File: config.mk
export PLATFORM = asap7
export DESIGN_NAME = spi_accel_responder
export DESIGN_NICKNAME = d
export VERILOG_FILES = /design/src/rtl/accel_spi_pkg.sv /design/src/rtl/spi_sync_edge.sv /design/src/rtl/spi_accel_responder.sv
export SDC_FILE = /design/constraint.sdc
export NUM_CORES = 1
export LEC_CHECK = 0
export CAP_MARGIN = 10
export CORE_MARGIN = 2.5
export CORE_UTILIZATION = 63
export CORNER = BC
export CTS_CLUSTER_SIZE = 10
export DETAILED_ROUTE_END_ITERATION = 8
export DONT_BUFFER_PORTS = 1
export HOLD_SLACK_MARGIN = 6.0
export PLACE_DENSITY = 0.84
export SLEW_MARGIN = 20
export SYNTH_ARGS = -nofsm -noshare
export SYNTH_HDL_FRONTEND = slang
export SYNTH_HIERARCHICAL = 1
export SYNTH_MINIMUM_KEEP_SIZE = 0
export SYNTH_SLANG_ARGS = --single-unit
export TNS_END_PERCENT = 30
File: constraint.sdc
# times in ps, capacitances in fF
create_clock -name clk -period 440 [get_ports clk]
set_input_delay 22 -clock clk [delete_from_list [all_inputs] [get_ports clk]]
set_output_delay 22 -clock clk [all_outputs]
set_load 10 [all_outputs]
File: src/rtl/accel_spi_pkg.sv
// Shared constants for the SPI accelerometer responder: command bytes,
// register addresses, fixed read-only values and the FSM state encoding.
package accel_spi_pkg;

    // Command bytes understood in the first byte of a frame
    localparam logic [7:0] CMD_WRITE   = 8'h0A;
    localparam logic [7:0] CMD_READ    = 8'h0B;

    // Register map addresses with fixed or live content
    localparam logic [7:0] ADDR_DEVID  = 8'h00;
    localparam logic [7:0] ADDR_ID1    = 8'h01;
    localparam logic [7:0] ADDR_ID2    = 8'h02;
    localparam logic [7:0] ADDR_XDATA  = 8'h08;
    localparam logic [7:0] ADDR_YDATA  = 8'h09;
    localparam logic [7:0] ADDR_ZDATA  = 8'h0A;

    // Fixed read-only identification values
    localparam logic [7:0] ID1_VALUE   = 8'h1D;
    localparam logic [7:0] ID2_VALUE   = 8'hF2;

    // FSM state encoding
    localparam logic [2:0] ST_IDLE     = 3'd0;
    localparam logic [2:0] ST_CMD      = 3'd1;
    localparam logic [2:0] ST_ADDR     = 3'd2;
    localparam logic [2:0] ST_WDATA    = 3'd3;
    localparam logic [2:0] ST_RDATA    = 3'd4;
    localparam logic [2:0] ST_IGNORE   = 3'd5;

    // True for addresses whose content is not backed by RW storage
    function automatic logic is_fixed_addr(input logic [7:0] addr);
        return (addr == ADDR_DEVID) || (addr == ADDR_ID1)   || (addr == ADDR_ID2) ||
               (addr == ADDR_XDATA) || (addr == ADDR_YDATA) || (addr == ADDR_ZDATA);
    endfunction

endpackage

File: src/rtl/spi_sync_edge.sv
// Two-flop synchroniser for one asynchronous input with single-cycle
// rising/falling edge pulses derived from the synchronised level.
module spi_sync_edge #(
    parameter logic RESET_VAL = 1'b0
) (
    input  logic clk,
    input  logic reset,
    input  logic d_in,
    output logic level,
    output logic rise,
    output logic fall
);

    logic meta_q;
    logic meta_d;
    logic sync_q;
    logic sync_d;
    logic prev_q;
    logic prev_d;

    // Next-state of the synchroniser chain and the edge-history flop
    always_comb begin
        meta_d = d_in;
        sync_d = meta_q;
        prev_d = sync_q;
    end

    // Synchroniser and history registers, all reset to the chosen idle value
    always_ff @(posedge clk) begin
        if (reset) begin
            meta_q <= RESET_VAL;
            sync_q <= RESET_VAL;
            prev_q <= RESET_VAL;
        end else begin
            meta_q <= meta_d;
            sync_q <= sync_d;
            prev_q <= prev_d;
        end
    end

    assign level = sync_q;
    assign rise  = sync_q & ~prev_q;
    assign fall  = ~sync_q & prev_q;

endmodule

File: src/rtl/spi_accel_responder.sv
// SPI mode-0 slave emulating the accelerometer register interface.
// Frames: command byte (0x0A write / 0x0B read), address byte, data bytes.
// Optional feature macro SPI_ACCEL_AUTO_INC_EN: when defined, the address
// advances after each data byte for burst access; otherwise it stays fixed.
module spi_accel_responder
    import accel_spi_pkg::*;
#(
    parameter int         NUM_REGS = 48,
    parameter logic [7:0] DEVID    = 8'hAD
) (
    input  logic       clk,
    input  logic       reset,
    input  logic       cs_n,
    input  logic       sclk,
    input  logic       mosi,
    input  logic [7:0] x_data,
    input  logic [7:0] y_data,
    input  logic [7:0] z_data,
    output logic       miso,
    output logic       wr_strobe,
    output logic [7:0] wr_addr,
    output logic [7:0] wr_data,
    output logic       busy
);

    localparam logic [8:0] NUM_REGS_W = 9'(NUM_REGS);

    logic cs_s;
    logic cs_rise_s;
    logic cs_fall_s;
    logic sclk_s;
    logic sclk_rise_s;
    logic sclk_fall_s;
    logic mosi_s;
    logic mosi_rise_s;
    logic mosi_fall_s;
    logic unused_s;

    // cs_n resets to "low" so that a transaction can only begin after
    // cs_n has actually been observed high following reset.
    spi_sync_edge #(.RESET_VAL(1'b0)) u_sync_cs (
        .clk(clk), .reset(reset), .d_in(cs_n),
        .level(cs_s), .rise(cs_rise_s), .fall(cs_fall_s)
    );

    spi_sync_edge #(.RESET_VAL(1'b0)) u_sync_sclk (
        .clk(clk), .reset(reset), .d_in(sclk),
        .level(sclk_s), .rise(sclk_rise_s), .fall(sclk_fall_s)
    );

    spi_sync_edge #(.RESET_VAL(1'b0)) u_sync_mosi (
        .clk(clk), .reset(reset), .d_in(mosi),
        .level(mosi_s), .rise(mosi_rise_s), .fall(mosi_fall_s)
    );

    assign unused_s = sclk_s ^ mosi_rise_s ^ mosi_fall_s;

    logic [2:0] state_q,     state_d;
    logic [2:0] bit_cnt_q,   bit_cnt_d;
    logic [6:0] shift_in_q,  shift_in_d;
    logic       is_write_q,  is_write_d;
    logic [7:0] addr_q,      addr_d;
    logic [6:0] rd_shift_q,  rd_shift_d;
    logic       miso_q,      miso_d;
    logic       busy_q,      busy_d;
    logic       wr_strobe_q, wr_strobe_d;
    logic [7:0] wr_addr_q,   wr_addr_d;
    logic [7:0] wr_data_q,   wr_data_d;
    logic [7:0] x_snap_q,    x_snap_d;
    logic [7:0] y_snap_q,    y_snap_d;
    logic [7:0] z_snap_q,    z_snap_d;
    logic [7:0] regs_q [NUM_REGS];
    logic [7:0] regs_d [NUM_REGS];

    logic [7:0] byte_in_s;
    logic       byte_done_s;
    logic [7:0] addr_next_s;
    logic [7:0] rd_addr_s;
    logic [7:0] rd_value_s;
    logic       wr_ok_s;

    assign byte_in_s   = {shift_in_q, mosi_s};
    assign byte_done_s = sclk_rise_s && (bit_cnt_q == 3'd7);
    assign wr_ok_s     = !is_fixed_addr(addr_q) && ({1'b0, addr_q} < NUM_REGS_W);

`ifdef SPI_ACCEL_AUTO_INC_EN
    assign addr_next_s = addr_q + 8'd1;
`else
    assign addr_next_s = addr_q;
`endif

    // Read address: the byte just received in ADDR, or the following address in RDATA
    always_comb begin
        if (state_q == ST_RDATA) begin
            rd_addr_s = addr_next_s;
        end else begin
            rd_addr_s = byte_in_s;
        end
    end

    // Register map read decode; addresses at or above NUM_REGS read as zero
    always_comb begin
        rd_value_s = 8'h00;
        case (rd_addr_s)
            ADDR_DEVID: rd_value_s = DEVID;
            ADDR_ID1:   rd_value_s = ID1_VALUE;
            ADDR_ID2:   rd_value_s = ID2_VALUE;
            ADDR_XDATA: rd_value_s = x_snap_q;
            ADDR_YDATA: rd_value_s = y_snap_q;
            ADDR_ZDATA: rd_value_s = z_snap_q;
            default: begin
                for (int i = 0; i < NUM_REGS; i++) begin
                    rd_value_s = (rd_addr_s == 8'(i)) ? regs_q[i] : rd_value_s;
                end
            end
        endcase
    end

    // Protocol FSM, bit/byte assembly, read shifting and write commit
    always_comb begin
        state_d     = state_q;
        bit_cnt_d   = bit_cnt_q;
        shift_in_d  = shift_in_q;
        is_write_d  = is_write_q;
        addr_d      = addr_q;
        rd_shift_d  = rd_shift_q;
        miso_d      = miso_q;
        wr_strobe_d = 1'b0;
        wr_addr_d   = wr_addr_q;
        wr_data_d   = wr_data_q;
        x_snap_d    = x_snap_q;
        y_snap_d    = y_snap_q;
        z_snap_d    = z_snap_q;

        if (cs_rise_s) begin
            // End of frame: any partial byte is simply dropped
            state_d   = ST_IDLE;
            bit_cnt_d = 3'd0;
            miso_d    = 1'b0;
        end else if (cs_fall_s) begin
            // Start of frame: snapshot the sample so a burst stays coherent
            state_d   = ST_CMD;
            bit_cnt_d = 3'd0;
            miso_d    = 1'b0;
            x_snap_d  = x_data;
            y_snap_d  = y_data;
            z_snap_d  = z_data;
        end else begin
            if (sclk_rise_s && (state_q != ST_IDLE)) begin
                shift_in_d = byte_in_s[6:0];
                bit_cnt_d  = bit_cnt_q + 3'd1;
            end else begin
                bit_cnt_d  = bit_cnt_q;
            end

            case (state_q)
                ST_IDLE: begin
                    miso_d = 1'b0;
                end
                ST_CMD: begin
                    if (byte_done_s) begin
                        case (byte_in_s)
                            CMD_WRITE: begin
                                is_write_d = 1'b1;
                                state_d    = ST_ADDR;
                            end
                            CMD_READ: begin
                                is_write_d = 1'b0;
                                state_d    = ST_ADDR;
                            end
                            default: begin
                                state_d    = ST_IGNORE;
                            end
                        endcase
                    end else begin
                        state_d = ST_CMD;
                    end
                end
                ST_ADDR: begin
                    if (byte_done_s) begin
                        addr_d = byte_in_s;
                        if (is_write_q) begin
                            state_d = ST_WDATA;
                        end else begin
                            state_d    = ST_RDATA;
                            rd_shift_d = rd_value_s[6:0];
                            miso_d     = rd_value_s[7];
                        end
                    end else begin
                        state_d = ST_ADDR;
                    end
                end
                ST_WDATA: begin
                    if (byte_done_s) begin
                        wr_strobe_d = wr_ok_s;
                        addr_d      = addr_next_s;
                        if (wr_ok_s) begin
                            wr_addr_d = addr_q;
                            wr_data_d = byte_in_s;
                        end else begin
                            wr_addr_d = wr_addr_q;
                        end
                    end else begin
                        state_d = ST_WDATA;
                    end
                end
                ST_RDATA: begin
                    if (byte_done_s) begin
                        // Preload the next byte so bit 7 is ready before the next rising edge
                        addr_d     = addr_next_s;
                        rd_shift_d = rd_value_s[6:0];
                        miso_d     = rd_value_s[7];
                    end else if (sclk_fall_s && (bit_cnt_q != 3'd0)) begin
                        // Falling edge at a byte boundary is skipped so bit 7 is not lost
                        miso_d     = rd_shift_q[6];
                        rd_shift_d = {rd_shift_q[5:0], 1'b0};
                    end else begin
                        miso_d     = miso_q;
                    end
                end
                ST_IGNORE: begin
                    miso_d = 1'b0;
                end
                default: begin
                    state_d = ST_IDLE;
                    miso_d  = 1'b0;
                end
            endcase
        end

        busy_d = !cs_s && (state_d != ST_IDLE);
    end

    // RW storage next value: the committed write lands in the same cycle as wr_strobe
    always_comb begin
        for (int i = 0; i < NUM_REGS; i++) begin
            regs_d[i] = (wr_strobe_d && (wr_addr_d == 8'(i))) ? wr_data_d : regs_q[i];
        end
    end

    // State and output registers with synchronous reset
    always_ff @(posedge clk) begin
        if (reset) begin
            state_q     <= ST_IDLE;
            bit_cnt_q   <= 3'd0;
            shift_in_q  <= 7'd0;
            is_write_q  <= 1'b0;
            addr_q      <= 8'h00;
            rd_shift_q  <= 7'd0;
            miso_q      <= 1'b0;
            busy_q      <= 1'b0;
            wr_strobe_q <= 1'b0;
            wr_addr_q   <= 8'h00;
            wr_data_q   <= 8'h00;
            x_snap_q    <= 8'h00;
            y_snap_q    <= 8'h00;
            z_snap_q    <= 8'h00;
            for (int i = 0; i < NUM_REGS; i++) begin
                regs_q[i] <= 8'h00;
            end
        end else begin
            state_q     <= state_d;
            bit_cnt_q   <= bit_cnt_d;
            shift_in_q  <= shift_in_d;
            is_write_q  <= is_write_d;
            addr_q      <= addr_d;
            rd_shift_q  <= rd_shift_d;
            miso_q      <= miso_d;
            busy_q      <= busy_d;
            wr_strobe_q <= wr_strobe_d;
            wr_addr_q   <= wr_addr_d;
            wr_data_q   <= wr_data_d;
            x_snap_q    <= x_snap_d;
            y_snap_q    <= y_snap_d;
            z_snap_q    <= z_snap_d;
            regs_q      <= regs_d;
        end
    end

    assign miso      = miso_q;
    assign busy      = busy_q;
    assign wr_strobe = wr_strobe_q;
    assign wr_addr   = wr_addr_q;
    assign wr_data   = wr_data_q;

endmodule

=== Word-level counts from Yosys, hierarchy flattened ===
Cells that the tools add are included.

* Add/subtract/negate cells: 1
* Order comparisons: 1
* Equal/unequal tests: 105
* Multiplexer cells: 77
* Bitwise gates (word level): 11
* Reductions and logical operators: 72

{| class="wikitable"
|+ Operator list
! cell !! count
|-
| 8-bit 2-to-1 mux || 53
|-
| 8-bit by 5-bit equality test with 1-bit output (second input constant) || 32
|-
| 8-bit by 6-bit equality test with 1-bit output (second input constant) || 32
|-
| 8-bit by 4-bit equality test with 1-bit output (second input constant) || 18
|-
| 8-bit by 3-bit equality test with 1-bit output (second input constant) || 8
|-
| 8-bit one-hot mux with 6 select lines || 1
|-
| 1-bit logical AND || 47
|-
| 8-bit by 2-bit equality test with 1-bit output (second input constant) || 4
|-
| 7-bit 2-to-1 mux || 4
|-
| 3-bit 2-to-1 mux || 7
|-
| 8-bit by 1-bit equality test with 1-bit output (second input constant) || 2
|-
| 8-bit logical NOT || 2
|-
| 7-bit one-hot mux with 2 select lines || 1
|-
| 3-bit one-hot mux with 4 select lines || 1
|-
| 3-bit equality test (second input constant) || 3
|-
| 3-bit nonzero test || 3
|-
| 8-bit by 6-bit less-than comparator with 1-bit output (second input constant) || 1
|-
| 1-bit 2-to-1 mux || 8
|-
| 4-bit AND reduction || 2
|-
| 1-bit inverter || 7
|-
| 3-bit by 2-bit equality test with 1-bit output (second input constant) || 2
|-
| 6-bit AND reduction || 1
|-
| 3-bit OR reduction || 2
|-
| 1-bit logical OR || 5
|-
| other kinds (14) || 21
|}

* Flip-flop bits (word level): 416
* Bits of input ports: 29
* Output and inout port bits: 19
* Logic and storage cells: 331

=== Logic depth before layout (Yosys ltp) ===
Gate-level depths: netlist (run 1).

* Word-level depth: 49
* Mapped depth: 15
* Gate-level depth less buffers: 13

=== Hierarchy ===
Netlist (run 1), hierarchy kept.

{| class="wikitable"
|+ Modules (own cells, without submodules)
! module !! instances !! cells each !! area each (sq um) !! seq. area each (sq um)
|-
| spi_accel_responder || 1 || 2029 || 283.129 || 118.973
|-
| spi_sync_edge || 3 || 10 || 1.502 || 0.875
|}

=== Least setup slack after synthesis (run 1) ===
No wires, ideal clock.

* Path type: register -> register
* Start point: reg u_sync_cs.sync_q, in the netlist u_sync_cs/level
* End point: reg regs_q[85] (netlist name)
* Setup time: 15.2 ps
* Data arrival time: 305.9 ps
* Required time: 424.8 ps
* Path slack: 118.9 ps
* Stages on the path, launching flop included: 16
* Path buffers: 2
* Period minus slack after synthesis: 321.1 ps
* Cell sequence: DFFHQNx1 INVx4 NOR2x1 NOR2x1 AND3x1 NAND2x1 OR4x1 AND2x2 AO21x2 INVx1 AND2x2 BUFx6f NAND2x2 BUFx3 NAND2x1 OA211x2

* Word-level cells in the longest chain between the ends: 6
* Elaborated cells between the ends (all ways): 11
* Classes of those cells: eq/ne (1); mux (6); bitwise (3); reduce/logical (1)

{| class="wikitable"
|+ RTL lines
! element !! line !! source
|-
| from (decl) || spi_sync_edge.sv:16 || <nowiki>logic sync_q;</nowiki>
|-
| from (signal assigned) || spi_sync_edge.sv:36 || <nowiki>sync_q <= sync_d;</nowiki>
|-
| 1-bit inverter (*) || spi_sync_edge.sv:43 || <nowiki>assign fall = ~sync_q & prev_q;</nowiki>
|-
| 1-bit AND (*) || spi_sync_edge.sv:43 ||
|-
| via cs_fall_s || spi_accel_responder.sv:30 || <nowiki>logic cs_fall_s;</nowiki>
|-
| 8-bit 2-to-1 mux || spi_accel_responder.sv:140 || <nowiki>end else if (cs_fall_s) begin</nowiki>
|-
| 8-bit 2-to-1 mux || spi_accel_responder.sv:135 || <nowiki>if (cs_rise_s) begin</nowiki>
|-
| 8-bit by 6-bit equality test with 1-bit output || spi_accel_responder.sv:237 || <nowiki>regs_d[i] = (wr_strobe_d && (wr_addr_d == 8'(i))) ? wr_data_d : regs_q[i];</nowiki>
|-
| 1-bit logical AND || spi_accel_responder.sv:237 ||
|-
| to (signal assigned) || spi_accel_responder.sv:276 || <nowiki>regs_q <= regs_d;</nowiki>
|-
| to (decl) || spi_accel_responder.sv:72 || <nowiki>logic [7:0] regs_q [NUM_REGS];</nowiki>
|}

Mark *: on every way through the listed nets, which the timed path passes. The rest lies on a longest branch.
A chain may end at the register's enable or synchronous reset.

=== Worst setup path in the final report (run 1) ===
* Start point: reg state_q[2]
* End point: reg regs_q[119] (netlist name)

* Word-level cells in the longest chain between the ends: 6
* Elaborated cells between the ends (all ways): 12
* Classes of those cells: eq/ne (2); mux (9); reduce/logical (1)

{| class="wikitable"
|+ RTL lines
! element !! line !! source
|-
| from (decl) || spi_accel_responder.sv:58 || <nowiki>logic [2:0] state_q, state_d;</nowiki>
|-
| from (signal assigned) || spi_accel_responder.sv:262 || <nowiki>state_q <= state_d;</nowiki>
|-
| 3-bit by 2-bit equality test with 1-bit output (*) || spi_accel_responder.sv:156 || <nowiki>case (state_q)</nowiki>
|-
| 8-bit 2-to-1 mux || spi_accel_responder.sv:156 ||
|-
| 8-bit 2-to-1 mux || spi_accel_responder.sv:140 ||
|-
| 8-bit 2-to-1 mux || spi_accel_responder.sv:135 ||
|-
| 8-bit by 6-bit equality test with 1-bit output || spi_accel_responder.sv:237 ||
|-
| 1-bit logical AND || spi_accel_responder.sv:237 ||
|}

Mark *: on every way between the ends. The rest lies on a longest branch, timed or not.

==> impl_results.md, run 1 <==
* WHS Path Cells at 2
* Vias in the first global route at 19100
* Post-DP HPWL at 4920 µm
* Worst-case reg-to-reg path depth at 12
* Max-Cap Viols at 0
* Worst path depth at 12
* Finished Cell Area at 304 µm²
* Area Overhead vs Synth at 6.00%
* Synthesized instance count at 2055
* Normalized max-slew margin at 0.182
* Fillers at 1957
* Via/cell ratio at 9.90
* Initial Util at 0.641
* Die area at 694 µm²
* GRT overflow at 0
* Fmax at 2480 MHz
* Critical path data required time at 500 ps
* Worst Skew at 9.93 ps
* Core area at 448 µm²
* Total Routing Usage GR at 0.130
* Root buffer cell: BUFx8
* Leakage at 217 nW
* Power per cell area at 10000 nW/µm²
* Die Wd at 26.3 µm
* Crit path launch type: register
* Syn nets at 2084
* Worst Max-Slew Pin Slew at 262 ps
* Unrepaired setup endpoints after global routing: false
* Total number of vias at 22200
* Cells along the critical path: BUFx3 > AND3x1 > NAND2x1 > OR4x1 > AND2x2 > AO21x2 > INVx1 > AND2x2 > BUFx3 > NAND2x2 > NAND2x1 > OA211x2
* Slew Viols, Final at 0
* Netlist Area Pre-Place at 287 µm²
* Placed Instance Area at 279 µm²
* Crit-path max cell delay at 69 ps
* Worst-path clk slew at 9 ps
* Top Family by Delay on Critical Path: simple AND/OR/NAND/NOR gates
* Port Buf Inserts at 0
* Clock buffer depth at 3
* Num CTS Buffers at 47
* Final min period at 403 ps
* Area of the multi-input gates at 148 µm²
* Post-CTS sizing at 0
* Largest net degree at the start of global routing at 114
* DR WL/cell at 3.57 µm
* Remaining DRCs at 0
* Largest vdd supply drop at 0.00566 V
* CTS tree: built
* Post-CTS Setup Bufs at 0
* Initial DRC count at 818
* Number of hold violations in the final report at 0
* Gpl congestion at 0.617
* First-pass GRT wire length at 11500 µm
* Worst path arrival time at 464 ps
* Total wire length at 8000 µm
* Sinks on Clock Net at 416
* TritonRoute pass-1 iters at 5
* Crit-path slowest cell: DFFHQNx1
* Setup_tns at 0 ps
* # setup viols final at 0
* Num rows at 78
* Routed Antenna Nets at 0
* Worst Setup End Kind: register
* Clock network latency to the later pin of the worst-skew pair at 77 ps
* # diodes at 0
* Ratio of cells with drive above 1 in the final layout at 0.447
* IO Count at 48
* Yosys warnings at 35
* Total power at 3.06 mW
* Buf+Inv Stages, Crit Path at 3
* H-tree levels at 2
* Avg Inst Size Synth at 0.140 µm²
* Fin crit share at 0.916
* R2R Setup Slk at 37 ps
* Crit Path Category: register to register
* Crit Path Max Fanout at 15
* Nets at 2111
* Min-delay worst type: primary input to register
* Sequential Area at 121 µm²
* Status: finished, final reports clean
* Die Y-Extent at 26.3 µm
-- final timing paths --
kind	startpoint	to
max	state_q[2]	regs_q[119]
min	reset	regs_q[294]
max reg2reg	state_q[2]	regs_q[119]
min reg2reg	u_sync_cs/meta_q	u_sync_cs/level
-- layout by cell type, fill, tap and decap left out, drive strengths merged, types with 7 or more instances in the layout --
cell,n
AND4,35
AND3,25
OR2,39
OA33,37
OR5,10
INV,68
OA211,382
AND5,11
OR4,10
OA222,16
NOR2,53
BUF,214
AND2,58
AO221,7
OR3,55
AO32,7
AO21,62
NAND2,418
OA22,86
OA21,43
DFFHQN,416
-- worst reg2reg max path, stage delays in order, from the launching register on --
cell and delay [ps]:
DFFHQNx1 69, BUFx3 31, AND3x1 25, NAND2x1 7, OR4x1 53, AND2x2 28, AO21x2 24, INVx1 16
AND2x2 33, BUFx3 30, NAND2x2 25, NAND2x1 25, OA211x2 21
-- power breakdown --
group	leakage, nW	internal, mW	switching, mW
registers	68.6	1.44	0.00405
logic	133	0.0347	0.0447
clock network	14.9	0.934	0.598
total	217	2.41	0.646
-- routing by layer --
metal  routed length [µm]  GRT usage
M7                      0          0
M3                   3870      0.268
M4                   1440     0.0542
M2                   2430      0.284
M6                     19          0
M5                    240     0.0276
-- sequential cells by signal (all words and copies together) (netlist names) --
| register | count |
|---|---|
| addr_next_s | 8 |
| bit_cnt_q | 3 |
| busy | 1 |
| is_write_q | 1 |
| miso | 1 |
| rd_shift_q | 7 |
| regs_q | 336 |
| shift_in_q | 7 |
| state_q | 3 |
| u_sync_cs/level | 1 |
| u_sync_cs/meta_q | 1 |
| u_sync_cs/prev_q | 1 |
| u_sync_mosi/level | 1 |
| u_sync_mosi/meta_q | 1 |
| u_sync_sclk/level | 1 |
| u_sync_sclk/meta_q | 1 |
| u_sync_sclk/prev_q | 1 |
| wr_addr | 8 |
| wr_data | 8 |
| wr_strobe | 1 |
| x_snap_q | 8 |
| y_snap_q | 8 |
| z_snap_q | 8 |
-- per-stage QoR --
stage / util / hold WS, ps / std cells / setup slack, ps
floorplan: - / 17.2 / 2055 / 119
global placement: 0.622 / 20.3 / 2045 / 56.4
detailed placement: 0.622 / 20.5 / 2045 / 53.1
CTS: 0.679 / 11.6 / 2240 / 51.0
global route: 0.679 / 12.9 / 2240 / 33.9
finish: 0.679 / 15.6 / 2240 / 36.9
-- final cells by class --
cell class,count,area share
multi-input cells,1386,0.486
flip-flops and latches,416,0.399
clock buffers,47,0.0472
repair buffers,167,0.0419
well taps,156,0.0150
inverters,64,0.0101
clock inverters,4,0.00168
-- what timing repair did --
| action | 4_1_cts | 5_1_grt |
|---|---|---|
| hold buffers | 144 | 0 |
| endpoints found under the hold margin | 43 | 0 |
| setup endpoints to repair | 0 | 0 |
Note: power is estimated with default switching activity, not from simulation.
==> inputs of run 2 (changes only) <==
==> constraint.sdc (replaced) <==
# times in ps, capacitances in fF
create_clock -name clk -period 431 [get_ports clk]
set_input_delay 21.55 -clock clk [delete_from_list [all_inputs] [get_ports clk]]
set_output_delay 21.55 -clock clk [all_outputs]
set_load 10 [all_outputs]
==> impl_results.md, run 2 (same netlist as run 1, synthesis figures left out) <==
* Crit-path max cell delay at 62 ps (-7 ps)
* GRT overflow at 0 (unchanged)
* Slew Viols, Final at 0 (unchanged)
* TritonRoute pass-1 iters at 4 (-1)
* Max FFs per register at 336 (unchanged)
* Initial Util at 0.641 (unchanged)
* Most common cell after layout, fill and taps aside: DFFHQNx1
* Gpl congestion at 0.653 (+5.8%)
* Unrepaired setup endpoints after global routing: false
* Post-DP HPWL at 5130 µm (+4.3%)
* Cells along the critical path: INVx4 > NOR2x1 > NOR2x1 > AND3x1 > NAND2x1 > OR4x1 > BUFx3 > AND2x2 > AO21x2 > AND2x2 > NAND2x1 > OA211x2
* Port Buf Inserts at 0 (unchanged)
* # diodes at 0 (unchanged)
* Final Instance Count excl. Fillers at 2249 (+0.40%)
* Area Overhead vs Synth at 6.44%
* Die Wd at 26.3 µm (unchanged)
* Max-Cap Viols at 0 (unchanged)
* CTS tree: built
* Power per cell area at 10300 nW/µm² (+2.4%)
* Total Routing Usage GR at 0.136 (+0.00530)
* Worst Skew at 8.67 ps (-1.26 ps)
* Worst Setup SP: u_sync_cs/level
* Total power at 3.14 mW (+2.8%)
* Largest net degree at the start of global routing at 88 (-23%)
* Critical path data required time at 490 ps (-11 ps)
* Worst path arrival time at 449 ps (-14 ps)
* Num rows at 78 (unchanged)
* Vias in the first global route at 19000 (-0.37%)
* Post-CTS sizing at 0 (unchanged)
* Remaining DRCs at 0 (unchanged)
* Num CTS Buffers at 47 (unchanged)
* Total number of vias at 22400 (+1.1%)
* Normalized max-slew margin at 0.239 (+0.0576)
* Fillers at 1956 (-0.051%)
* Min-delay worst type: primary input to register
* Worst Max-Slew Pin Slew at 243 ps (-18.4 ps)
* Final min period at 390 ps (-12.6 ps)
* Crit Path Max Fanout at 16 (+1)
* Fin crit share at 0.906 (-0.0102)
* Status: finished, final reports clean
* IO Count at 48 (unchanged)
* Top Family by Delay on Critical Path: simple AND/OR/NAND/NOR gates
* Worst Setup End Kind: register
* Crit-path slowest cell: NAND2x1
* Crit Path Category: register to register
* # setup viols final at 0 (unchanged)
* Commonest non-fill, non-tap cells in the layout: DFFHQNx1 (416), NAND2x1 (389), OA211x2 (382)
* R2R Path Start: u_sync_cs/level
* Die area at 694 µm² (unchanged)
* Ratio of cells with drive above 1 in the final layout at 0.450 (+0.00238)
* Total wire length at 8350 µm (+4.4%)
* Initial DRC count at 932 (+14%)
* Sinks on Clock Net at 416 (unchanged)
* R2R Setup Slk at 41 ps (+4 ps)
* Die Y-Extent at 26.3 µm (unchanged)
* H-tree levels at 2 (unchanged)
* Setup_tns at 0 ps (unchanged)
* DR WL/cell at 3.71 µm (+4.0%)
* Core area at 448 µm² (unchanged)
* Number of hold violations in the final report at 0 (unchanged)
* Inst Count DP at 2055 (+0.49%)
* Buf+Inv Stages, Crit Path at 2 (-1)
* Nets at 2121 (+0.47%)
* Via/cell ratio at 9.97 (+0.69%)
* Routed Antenna Nets at 0 (unchanged)
* Root buffer cell: BUFx8
* HP Start: x_data[5]
* Most flops, register: regs_q
* Largest vdd supply drop at 0.00561 V (-0.86%)
* Fmax at 2560 MHz (+3.2%)
* Clock network latency to the later pin of the worst-skew pair at 76 ps (about the same)
* First-pass GRT wire length at 11800 µm (+2.8%)
* Clock buffer depth at 3 (unchanged)
* Crit path launch type: register
* Leakage at 219 nW (+0.92%)
* Worst-path clk slew at 10 ps (about the same)
## run 2: timing repair
action                    CTS  global route
setup buffers               0             0
hold endpoints to repair   46             0
hold buffers              144             0
## run 2: area by class of cell
| class | instances | area [µm²] | area share |
|---|---|---|---|
| clock buffers | 49 | 15.0 | 0.0491 |
| clock inverters | 1 | 0.0729 | 0.000239 |
| inverters | 64 | 3.08 | 0.0101 |
| multi-input cells | 1386 | 148 | 0.484 |
| flip-flops and latches | 416 | 121 | 0.397 |
| well taps | 156 | 4.55 | 0.0149 |
| repair buffers | 177 | 13.8 | 0.0451 |
## run 2: layer usage
| metal | up-vias | wire (µm) | global-route usage |
|---|---|---|---|
| M3 | 2664 | 3950 | 0.274 |
| M5 | 14 | 353 | 0.0333 |
| M1 | 7563 | - | - |
| M2 | 11800 | 2470 | 0.304 |
| M4 | 362 | 1560 | 0.0489 |
| M7 | - | 0 | 0 |
| M6 | 0 | 14 | 0 |
## run 2: worst paths after layout
check	end	cells past startpoint
worst min register to register	u_sync_sclk/level	1
worst min-delay path	x_snap_q[5]	6
worst max-delay path	regs_q[146]	12
worst max register to register	regs_q[146]	12
## run 2: where the power goes
part           switching [mW]  leakage, nW  internal [mW]
Combinational          0.0469          135         0.0364
Sequential            0.00438         68.6           1.47
Clock                   0.599         15.2          0.983
## run 2: worst reg2reg max path, stage delays in order, from the launching register on
cell      delay (ps)
DFFHQNx1          45
INVx4             10
NOR2x1            17
NOR2x1            22
AND3x1            24
NAND2x1            7
OR4x1             35
BUFx3             24
AND2x2            17
AO21x2            26
AND2x2            35
NAND2x1           65
OA211x2           47
## run 2: metrics by stage
step	hold WS (ps)	worst slack [ps]	utilization	instance area, µm²
final	16.3	40.5	0.682	305
after detailed placement	20.3	53.9	0.625	280
after floorplan	16.8	110	-	287
after global placement	19.9	60.2	0.625	280
after global routing	14.6	36.3	0.682	305
after CTS	12.0	50.1	0.682	305
==> inputs of run 3 (changes only) <==
--- a/config.mk
+++ b/config.mk
@@ -17,7 +17,5 @@
 export SLEW_MARGIN = 20
 export SYNTH_ARGS = -nofsm -noshare
 export SYNTH_HDL_FRONTEND = slang
-export SYNTH_HIERARCHICAL = 1
-export SYNTH_MINIMUM_KEEP_SIZE = 0
 export SYNTH_SLANG_ARGS = --single-unit
 export TNS_END_PERCENT = 30
==> impl_results.md, run 3 <==
* DR WL/cell at 3.60 µm (-3.0%)
* Max FFs per register at 336 (unchanged)
* Sequential-to-total area share from yosys stat at 0.428
* # diodes at 0 (unchanged)
* Port Buf Inserts at 0 (unchanged)
* Sw Share at 0.214 (+0.00685)
* Placed Instance Area at 274 µm² (-2.2%)
* Fillers at 1963 (+0.36%)
* Worst flop-to-flop path endpoint: rd_shift_q[3]
* Via/cell ratio at 10.0 (+0.25%)
* H-tree levels at 2 (unchanged)
* Commonest non-fill, non-tap cells in the layout: DFFHQNx1 (416), OA211x2 (409), NAND2x1 (401)
* Most flops, register: regs_q
* Normalized max-slew margin at 0.348 (+0.109)
* Routed Antenna Nets at 0 (unchanged)
* Async S/R FF share, synth at 0
* Total internal power at 2.04 mW (-18%)
* Syn nets at 2063 (-1.0%)
* Slew Viols, Final at 0 (unchanged)
* Avg Inst Size Synth at 0.139 µm² (-0.18%)
* Clock network latency to the later pin of the worst-skew pair at 81 ps (+6 ps)
* WHS Path Cells at 6 (unchanged)
* Setup_tns at 0 ps (unchanged)
* Crit Path Category: register to register
* Largest vdd supply drop at 0.00569 V (+1.4%)
* Post-CTS sizing at 0 (unchanged)
* Vias in the first global route at 18500 (-2.8%)
* Worst Setup SP: state_q[1]
* Worst path arrival time at 482 ps (+33 ps)
* # setup viols final at 0 (unchanged)
* Total number of vias at 22000 (-1.8%)
* Hold Path End: z_snap_q[7]
* Sw power at 0.554 mW (-15%)
* Largest cells by area after synthesis: DFFHQNx1 (43%), OA211x2 (17%), NAND2x1 (12%)
* Leakage at 202 nW (-7.6%)
* Num CTS Buffers at 48 (+2.1%)
* Final min period at 407 ps (+17.0 ps)
* Cell taking the most area after synthesis: DFFHQNx1
* Ys flop type: DFFHQNx1
* Critical path data required time at 506 ps (+16 ps)
* Die Y-Extent at 26.2 µm (-0.49%)
* Initial DRC count at 789 (-15%)
* Nets at 2067 (-2.5%)
* R2R Path Start: state_q[1]
* Final setup margin at 23.6 ps (-17.0 ps)
* Worst Max-Slew Pin Slew at 209 ps (-34.8 ps)
* Power per cell area at 8820 nW/µm² (-14%)
* Crit Path Max Fanout at 18 (+2)
* Unrepaired setup endpoints after global routing: false
* Hold slack at 11.0 ps (-5.35 ps)
* Commonest cells in the netlist: DFFHQNx1 (416), OA211x2 (409), NAND2x1 (401)
* Clock Power Share at 0.403 (-0.101)
* Max-Cap Viols at 0 (unchanged)
* Total Routing Usage GR at 0.133 (-0.00247)
* Remaining DRCs at 0 (unchanged)
* Root buffer cell: BUFx4
* Ratio of cells with drive above 1 in the final layout at 0.434 (-0.0157)
* Most common cell after layout, fill and taps aside: DFFHQNx1
* Worst Skew at 6.94 ps (-1.73 ps)
* Die Wd at 26.2 µm (-0.49%)
* Num rows at 77 (-1.3%)
* Worst Setup End Kind: register
* Number of hold violations in the final report at 0 (unchanged)
* Initial Util at 0.644 (+0.00381)
* Worst-case reg-to-reg path depth at 12 (unchanged)
* Core area at 440 µm² (-1.8%)
* Crit path launch type: register
* Finished Cell Area at 294 µm² (-3.9%)
* Area Overhead vs Synth at 3.57%
* R2R Setup Slk at 24 ps (-17 ps)
* Post-synthesis cell type count at 40
* IO Count at 48 (unchanged)
* Logic pwr share at 0.031 (+0.004)
* Fmax at 2450 MHz (-4.2%)
* Worst slack at placement at 38.6 ps (-15.3 ps)
* CTS tree: built
* Post-CTS Setup Bufs at 0 (unchanged)
* Fin crit share at 0.945 (+0.0393)
* Sinks on Clock Net at 416 (unchanged)
* Worst-path clk slew at 12 ps (+2 ps)
* Min-delay worst type: primary input to register
* Yosys warnings at 1 (-97%)
* Reg power frac at 0.566 (+0.096)
* Total wire length at 7930 µm (-5.0%)
* First-pass GRT wire length at 11400 µm (-3.6%)
* Clock buffer depth at 3 (unchanged)
* GRT overflow at 0 (unchanged)
* Status: finished, final reports clean
* Die area at 687 µm² (-0.97%)
* Total power at 2.59 mW (-18%)
* HP Start: z_data[7]
* Synthesized instance count at 2034 (-1.0%)
* Yosys top cell area share at 0.428
* TritonRoute pass-1 iters at 5 (+1)
* #FFs+latches synth at 416
* Post-DP HPWL at 4900 µm (-4.6%)
* Largest net degree at the start of global routing at 112 (+27%)
* Gpl congestion at 0.637 (-2.4%)
* Count leader, synth: DFFHQNx1
* Netlist Area Pre-Place at 284 µm² (-1.2%)
run 3: cell families (layout without fill, tap and decap cells):
logic type	count (synthesis)	count (layout)	share of synthesized area
buf+inv	280	295	0.0688
compound gates	649	649	0.281
flops	416	416	0.428
simple gates	686	686	0.220
xor+xnor	3	3	0.00170
run 3: worst max path at each step:
stage / depth (start not counted) / end / slack (ps)
5_1_grt: 12 / rd_shift_q[1] / 16
4_1_cts: 12 / rd_shift_q[1] / 30
3_5_place_dp: 9 / regs_q[256] / 39
6_report: 12 / rd_shift_q[3] / 24
2_1_floorplan: 12 / regs_q[261] / 92
3_3_place_gp: 11 / rd_shift_q[1] / 42
run 3: power by group through the flow:
stage | registers, mW | logic (mW) | clock network [mW]
2_1_floorplan | 1.51 | 0.0484 | 0
3_3_place_gp | 1.51 | 0.0493 | 0
3_5_place_dp | 1.51 | 0.0495 | 0
4_1_cts | 1.47 | 0.0760 | 1.03
5_1_grt | 1.47 | 0.0819 | 1.08
6_report | 1.47 | 0.0803 | 1.04
run 3: stage by stage:
stage          cells   util
2_1_floorplan   2034      -
3_3_place_gp    1997  0.622
3_5_place_dp    1997  0.622
4_1_cts         2203  0.667
5_1_grt         2203  0.667
6_report        2203  0.667
run 3: worst max-delay path, stage by stage (launching register included):
cell and delay [ps]:
DFFHQNx1 39, INVx1 27, OR3x1 51, AOI21x1 65, BUFx3 34, OR3x1 37, OA22x2 24, AND4x1 22
AND4x1 24, AND4x1 26, OA22x2 18, NOR2x1 7, BUFx2 18
run 3: final cells by class:
class | count | area, µm² | share of cell area
flip-flops and latches | 416 | 121 | 0.413
well taps | 154 | 4.49 | 0.0153
repair buffers | 171 | 13.0 | 0.0443
multi-input cells | 1338 | 143 | 0.486
inverters | 63 | 2.80 | 0.00953
clock buffers | 59 | 9.19 | 0.0313
clock inverters | 2 | 0.146 | 0.000496
run 3: per-layer routing:
layer | GRT usage | vias up | wire (µm)
M6 | 0 | 2 | 15
M5 | 0.0319 | 20 | 297
M1 | - | 7456 | -
M2 | 0.304 | 11800 | 2510
M7 | 0 | - | 0
M4 | 0.0615 | 282 | 1470
M3 | 0.255 | 2466 | 3640
run 3: repair_timing:
item | 4_1_cts | 5_1_grt
setup endpoints to repair | 0 | 0
hold buffers | 145 | 0
endpoints found under the hold margin | 45 | 0
